## config.mk

```make
export PLATFORM = asap7
export DESIGN_NAME = prbs_gen
export DESIGN_NICKNAME = d
export VERILOG_FILES = /design/src/rtl/prbs_gen.sv
export SDC_FILE = /design/constraint.sdc
export NUM_CORES = 1
export LEC_CHECK = 0
export ABC_AREA = 1
export BUFFER_PORTS_ARGS = -buffer_cell BUFx2_ASAP7_75t_R
export CAP_MARGIN = 20
export CORE_MARGIN = 1
export CORE_UTILIZATION = 40
export CORNER = BC
export DETAILED_ROUTE_END_ITERATION = 10
export PLACE_DENSITY = 0.57
export SLEW_MARGIN = 20
export SYNTH_ARGS = -nofsm -noshare
export SYNTH_HDL_FRONTEND = slang
export SYNTH_SLANG_ARGS = --single-unit
```

## constraint.sdc

```tcl
# times in ps, capacitances in fF
create_clock -name clk -period 265 [get_ports clk]
set_input_delay 53 -clock clk [delete_from_list [all_inputs] [get_ports clk]]
set_output_delay 53 -clock clk [all_outputs]
set_load 1 [all_outputs]
```

## src/rtl/prbs_gen.sv

```systemverilog
// Parallel 8-bit PRBS word generator with idle preamble for LVDS link self-test.
// Optional error injection enabled by defining PRBS_GEN_ERR_INJ_EN.
module prbs_gen #(
  parameter logic [7:0] IDLE_WORD    = 8'h00,
  parameter int         PREAMBLE_LEN = 16,
  parameter int         CNT_W        = 32
) (
  input  logic             clk,
  input  logic             rstn,
  input  logic             testen,
  input  logic             inject_err,
  output logic [7:0]       data,
  output logic             running,
  output logic [CNT_W-1:0] word_cnt
);

  typedef enum logic [1:0] {
    S_IDLE,
    S_PRE,
    S_RUN
  } state_t;

  localparam logic [7:0] SEED = 8'h08;
  localparam logic [15:0] PRE_LAST =
    (PREAMBLE_LEN > 0) ? 16'(PREAMBLE_LEN - 1) : 16'd0;

  state_t           state_q, state_d;
  logic             sync1_q, sync2_q;
  logic [15:0]      pre_q, pre_d;
  logic [7:0]       lfsr_q, lfsr_d;
  logic [7:0]       data_q, data_d;
  logic             run_q, run_d;
  logic [CNT_W-1:0] cnt_q, cnt_d;
  logic             inj;

`ifdef PRBS_GEN_ERR_INJ_EN
  assign inj = inject_err;
`else
  logic unused_inject;
  assign unused_inject = inject_err;
  assign inj = 1'b0;
`endif

  always_ff @(posedge clk or negedge rstn) begin
    if (!rstn) begin
      sync1_q <= 1'b0;
      sync2_q <= 1'b0;
    end else begin
      sync1_q <= testen;
      sync2_q <= sync1_q;
    end
  end

  always_comb begin
    state_d = state_q;
    pre_d   = pre_q;
    lfsr_d  = SEED;
    data_d  = IDLE_WORD;
    run_d   = 1'b0;
    cnt_d   = cnt_q;
    if (!sync2_q) begin
      state_d = S_IDLE;
    end else begin
      unique case (state_q)
        S_IDLE: begin
          cnt_d   = '0;
          pre_d   = '0;
          state_d = (PREAMBLE_LEN == 0) ? S_RUN : S_PRE;
        end
        S_PRE: begin
          pre_d = pre_q + 16'd1;
          if (pre_q == PRE_LAST)
            state_d = S_RUN;
        end
        S_RUN: begin
          // bit0 flip touches only the output word, never the LFSR
          data_d = lfsr_q ^ {7'b0, inj};
          run_d  = 1'b1;
          lfsr_d = {lfsr_q[1] ^ lfsr_q[3],
                    lfsr_q[7] ^ lfsr_q[1] ^ lfsr_q[2],
                    lfsr_q[6] ^ lfsr_q[7],
                    lfsr_q[5] ^ lfsr_q[6],
                    lfsr_q[4] ^ lfsr_q[5],
                    lfsr_q[3] ^ lfsr_q[4],
                    lfsr_q[2] ^ lfsr_q[3],
                    lfsr_q[1] ^ lfsr_q[2]};
          if (~&cnt_q)
            cnt_d = cnt_q + CNT_W'(1);
        end
        default: state_d = S_IDLE;
      endcase
    end
  end

  always_ff @(posedge clk or negedge rstn) begin
    if (!rstn) begin
      state_q <= S_IDLE;
      pre_q   <= '0;
      lfsr_q  <= SEED;
      data_q  <= IDLE_WORD;
      run_q   <= 1'b0;
      cnt_q   <= '0;
    end else begin
      state_q <= state_d;
      pre_q   <= pre_d;
      lfsr_q  <= lfsr_d;
      data_q  <= data_d;
      run_q   <= run_d;
      cnt_q   <= cnt_d;
    end
  end

  assign data     = data_q;
  assign running  = run_q;
  assign word_cnt = cnt_q;

endmodule

```

==> impl_metrics.json, run 1 <==
{
  "finish.net_count": 620,
  "cpPeakStageDelay_ps": 56,
  "avgViaCountPerCell": 6.27,
  "die-area_um2": 222,
  "path_buf_inv": 2,
  "worstHoldPathType": "primary input to flop",
  "ys.flop_type": "DFFASRHQNx1",
  "syn_inst": 495,
  "crit_type": "flop to flop",
  "cts-root-buf": "BUFx4",
  "vias": 4482,
  "setup-violations-final": 0,
  "cts.sinks": 69,
  "ys_types": 30,
  "clk_latency_ps": 48,
  "whs_path_depth": 2,
  "critical_path_required_ps": 305,
  "fin_util_pct": 47.1,
  "drt-wirelength-per-cell_um": 1.75,
  "grt_pass1_wl_um": 2030,
  "finalNonFillerCells": 715,
  "yosysWarnings": 1,
  "grt_overflow_total": 0,
  "wl_m2_um": 540,
  "grt_usage_pct": 7.11,
  "status": "complete, no violations",
  "cap_violations": 0,
  "min_to": "sync1_q",
  "io_buffers": 43,
  "regArea_um2": 26.2,
  "clkTransAtPathRegs_ps": 20,
  "worstHoldStart": "testen",
  "tns_ps": 0,
  "place_inst": 698,
  "drc": 0,
  "start_kind": "flop",
  "grt_max_degree": 36,
  "crit_fanout": 31,
  "initial_core_util_pct": 40.8,
  "ant_nets": 0,
  "cts-buffers-inserted": 9,
  "row_count": 47,
  "htreeDepth": 3,
  "vdd_drop_max_uv": 2430,
  "die_w_um": 14.9,
  "worstPathArrival_ps": 294,
  "endpoint_kind": "flop",
  "tightest_slew_ps": 133,
  "synth_seq_cells": 69,
  "nFillCells": 895,
  "antenna_cells": 0,
  "period_share_pct": 95.9,
  "power.density_mw_per_mm2": 7570,
  "leakage_nw": 35.7,
  "m4WireLength_um": 72,
  "synth_area_um2": 66.5,
  "dpl.hpwl_um": 934,
  "hold_violations": 0,
  "ios": 45,
  "grt_pass1_vias": 4228,
  "drive_above_1_share_pct": 20.9,
  "wirelength_um": 1250,
  "routed.top_layer": "M5",
  "slowest_stage": "DFFASRHQNx1",
  "path_cells": "NOR2x1 -> NAND2x1 -> NOR2x1 -> INVx1 -> NOR3x2 -> BUFx4 -> OAI21x1 -> OAI21x1",
  "rr_endpoint": "word_cnt[8]",
  "ys_seq_area_share_pct": 39.3,
  "dr.pass1.iters": 3,
  "critPathTopFamily": "simple AND/OR/NAND/NOR gates",
  "area_growth_pct": 15.6,
  "max_freq_mhz": 3940,
  "slew_headroom_pct": 58.5,
  "multi_input_area_um2": 35.6,
  "cts_setup_buffers": 0,
  "cts.path.max_buffers": 2,
  "reg2reg_slack_ps": 11,
  "drt_iter0_markers": 74,
  "avgSynthCellArea_um2": 0.134,
  "drv_slew": 0,
  "finalClockSkew_ps": 3.58,
  "die_h_um": 14.9,
  "min_period_ps": 254,
  "coreArea_um2": 163,
  "ff2ff_path_depth": 8,
  "synthArstFlopShare_pct": 100,
  "wl_m3_um": 605,
  "cts_tree": "done",
  "r2r_start": "word_cnt[18]",
  "rsz0062_at_grt": "false",
  "place_congestion": 0.528
}
## per-stage QoR
step / setup slack (ps) / instance area [um^2] / hold WS [ps] / power [mW]
global route: 0.855 / 76.9 / 10.4 / 0.602
floorplan: 47.3 / 69.5 / 27.2 / 0.277
detailed placement: 16.9 / 75.0 / 31.3 / 0.288
finish: 10.9 / 76.9 / 14.4 / 0.582
CTS: 12.6 / 76.8 / 0.332 / 0.589
global placement: 17.8 / 75.0 / 31.0 / 0.288
## where the power goes
| group | internal [mW] | switching, mW | total, mW |
|---|---|---|---|
| Combinational | 0.00999 | 0.0378 | 0.0478 |
| Sequential | 0.228 | 0.00538 | 0.233 |
| Clock | 0.138 | 0.163 | 0.301 |
| Total | 0.376 | 0.206 | 0.582 |
## flip-flops by register name, summed over array words and instances, names as in the netlist
| register | flops |
|---|---|
| data | 8 |
| pre_q | 16 |
| running | 1 |
| sync2_q | 1 |
| lfsr_q | 8 |
| word_cnt | 32 |
| state_q | 2 |
| sync1_q | 1 |
## logic make-up (layout without fill, tap and decap cells)
group | count (synthesis) | after routing | synth area share, %
xor gates and xnor gates | 24 | 24 | 5.79
buffers and inverters | 90 | 148 | 7.10
AOI/OAI and AO/OA | 109 | 109 | 18.9
other | 1 | 69 | 0.0658
and+or+nand+nor | 202 | 202 | 28.9
DFF | 69 | 69 | 39.3
## area by class of cell
cell class,count,share of cell area [%]
Multi-Input combinational cell,335,46.3
Sequential cell,69,34.0
Timing Repair Buffer,53,5.22
Inverter,79,4.61
Tie cell,69,3.93
Tap cell,94,3.57
Clock buffer,11,1.73
Clock inverter,5,0.645
## cell usage in the layout, fill, tap and decap left out, types with 2 or more instances in the layout
cell type and instances:
INVx1 74, NAND2x1 72, OAI21x1 72, NOR2x1 71, DFFASRHQNx1 69, TIEHIx1 69
BUFx2 44, XOR2x2 23, AND2x2 19, AO21x1 17, AND3x1 13, AOI21x1 13
NOR3x1 10, BUFx4 10, BUFx3 8, NOR2x2 6, AND4x1 5, INVx2 4
INVx5 4, OR4x1 3, OA21x2 2, NAND2x2 2, AOI221x1 2
## how the worst max path moves through the flow
stage | startpoint | to | slack [ps] | cells past startpoint
after floorplan | word_cnt[0] | word_cnt[10] | 47 | 9
after global placement | word_cnt[4] | word_cnt[4] | 18 | 8
after detailed placement | word_cnt[4] | word_cnt[12] | 17 | 8
after CTS | word_cnt[18] | word_cnt[12] | 13 | 8
after global routing | word_cnt[4] | word_cnt[3] | 0.9 | 8
final | word_cnt[18] | word_cnt[8] | 11 | 8
## layer usage
layer | GRT usage, % | vias up
M7 | 0 | -
M6 | 0 | 0
M5 | 2.40 | 0
M4 | 1.71 | 37
M3 | 13.8 | 161
M2 | 16.8 | 2559
M1 | - | 1725
## worst reg2reg max path, stage by stage (launching register included)
cell and delay, ps:
DFFASRHQNx1 56, NOR2x1 20, NAND2x1 24, NOR2x1 23, INVx1 21, NOR3x2 19
BUFx4 46, OAI21x1 27, OAI21x1 11
## cell usage after synthesis, types with 2 or more instances
library cell  count  area (um^2)
NAND2x1          72         6.30
OR4x1             3        0.306
BUFx3             4        0.350
AND4x1            5        0.510
DFFASRHQNx1      69         26.2
AOI221x1          2        0.408
INVx1            74         3.24
OA21x2            2        0.204
OAI21x1          72         8.40
AO21x1           17         1.49
BUFx2             3        0.219
NOR3x1           10         1.60
BUFx4             2        0.204
NOR2x2            6        0.875
INVx2             4        0.233
NOR2x1           71         6.21
AND3x1           13         1.14
XOR2x2           23         3.69
AOI21x1          13         1.52
AND2x2           19         1.66
NAND2x2           2        0.292
## repair_timing
item,CTS,global route
hold buffers,0,1
endpoints found under the setup margin,0,3
resized for setup,0,1
hold endpoints to repair,0,1
Power figures use the tool's default switching activity.
==> run 2: changes to the inputs <==
- CORE_MARGIN: 1 -> 1.2
==> run 2 against run 1 <==
  * Cell count increased by 0.42%
  * Via count decreased by 0.31%
  * Count of clock-buffer cells in the layout decreased by 1
  * Die area increased by 5.4%
  * Routed wire length increased by 3.1%
  * Hold slack improved by 0.11 ps
  * Power decreased by 5.6%
  * Critical path type unchanged
==> impl_metrics.json, run 2 (synthesis gave the netlist of run 1 again) <==
{
  "status": "complete, no violations",
  "htreeDepth": 3,
  "coreArea_um2": 162,
  "grt_overflow_total": 0,
  "vdd_drop_max_uv": 2690,
  "rsz0062_at_grt": "false",
  "cts_tree": "done",
  "dr.pass1.iters": 4,
  "worstHoldPathType": "primary input to flop",
  "hold_violations": 0,
  "initial_core_util_pct": 40.9,
  "area_growth_pct": 15.9,
  "ios": 45,
  "tightest_slew_ps": 145,
  "cts.path.max_buffers": 2,
  "whs_path_depth": 2,
  "endpoint_kind": "flop",
  "drive_above_1_share_pct": 21.3,
  "place_congestion": 0.540,
  "io_buffers": 43,
  "drc": 0,
  "wl_m2_um": 512,
  "cts-root-buf": "BUFx4",
  "drt_iter0_markers": 85,
  "ff2ff_path_depth": 8,
  "grt_pass1_vias": 4217,
  "m4WireLength_um": 79,
  "slew_headroom_pct": 54.7,
  "avgViaCountPerCell": 6.22,
  "finalClockSkew_ps": 3.57,
  "max_freq_mhz": 3970,
  "grt_usage_pct": 7.13,
  "clkTransAtPathRegs_ps": 18,
  "period_share_pct": 95.1,
  "dpl.hpwl_um": 973,
  "finish.net_count": 623,
  "grt_pass1_wl_um": 2090,
  "cap_violations": 0,
  "routed.top_layer": "M5",
  "power.density_mw_per_mm2": 7130,
  "clk_latency_ps": 48,
  "die_h_um": 15.3,
  "ant_nets": 0,
  "drt-wirelength-per-cell_um": 1.80,
  "row_count": 47,
  "cts.sinks": 69,
  "crit_type": "flop to flop",
  "antenna_cells": 0,
  "setup-violations-final": 0,
  "tns_ps": 0,
  "grt_max_degree": 38,
  "min_period_ps": 252,
  "worstPathArrival_ps": 293,
  "final_common_cell": "INVx1",
  "wirelength_um": 1290,
  "start_kind": "flop",
  "drv_slew": 0,
  "reg2reg_slack_ps": 13,
  "cts_setup_buffers": 0,
  "crit_fanout": 31,
  "die-area_um2": 234,
  "die_w_um": 15.3,
  "vias": 4468,
  "final_cell_mix": "74 x INVx1, 72 x NAND2x1, 72 x OAI21x1",
  "leakage_nw": 35.9,
  "cts-buffers-inserted": 9,
  "critical_path_required_ps": 306,
  "power.total_uw": 549,
  "largest_reg_flops": 32,
  "wl_m3_um": 668
}
run 2: changes by cell type in the layout (fill, tap and decap cells not counted), sizes merged:
cell / previous run / this run
CKINVDC: 0 / 1
BUF: 64 / 66
run 2: path summary, 6_finish.rpt:
path,to,start
worst min register to register,sync2_q,sync1_q
worst max-delay path,word_cnt[7],word_cnt[4]
min in group asynchronous,word_cnt[15],rstn
max in group asynchronous,data[3],rstn
worst max register to register,word_cnt[7],word_cnt[4]
worst min-delay path,sync1_q,testen
run 2: per-stage QoR:
stage          hold slack, ps  std cells  util (%)  setup slack [ps]  area (um^2)
2_1_floorplan            27.2        563         -              47.3         69.5
3_3_place_gp             31.0        701      46.3              17.6         75.2
3_5_place_dp             31.1        701      46.3              14.5         75.2
4_1_cts                 0.606        717      47.4              11.4         77.0
5_1_grt                  10.6        718      47.5              1.86         77.1
6_report                 14.5        718      47.5              13.0         77.1
run 2: what timing repair did:
action,4_1_cts,5_1_grt
hold endpoints to repair,0,1
hold buffers,0,1
setup endpoints to repair,0,8
gates resized for setup,0,1
run 2: report_power, final:
part           switching (mW)  internal (mW)  leakage, nW
sequential            0.00542          0.228         6.97
clock                   0.165          0.102         1.16
combinational          0.0384         0.0104         27.7
run 2: area by class of cell:
| cell class | count | area, um^2 |
|---|---|---|
| clock buffer | 10 | 0.991 |
| clock inverter | 6 | 0.773 |
| fill | 883 | 85.3 |
| inverter | 79 | 3.54 |
| multi-input combinational | 335 | 35.6 |
| sequential | 69 | 26.2 |
| tap | 94 | 2.74 |
| tie | 69 | 3.02 |
| timing repair buffer | 56 | 4.27 |
run 2: critical path: stages, from the launching register on:
cell and delay [ps]:
DFFASRHQNx1 57, NOR2x2 19, NAND2x1 22, NOR2x2 19
NAND2x2 24, NOR3x2 16, BUFx4 45, OAI21x1 19
OAI21x1 10
run 2: metal layers:
metal / global-route usage [%] / vias up
M1: - / 1731
M2: 15.6 / 2531
M3: 15.1 / 168
M4: 2.20 / 38
M5: 1.83 / 0
M6: 0 / 0
M7: 0 / -
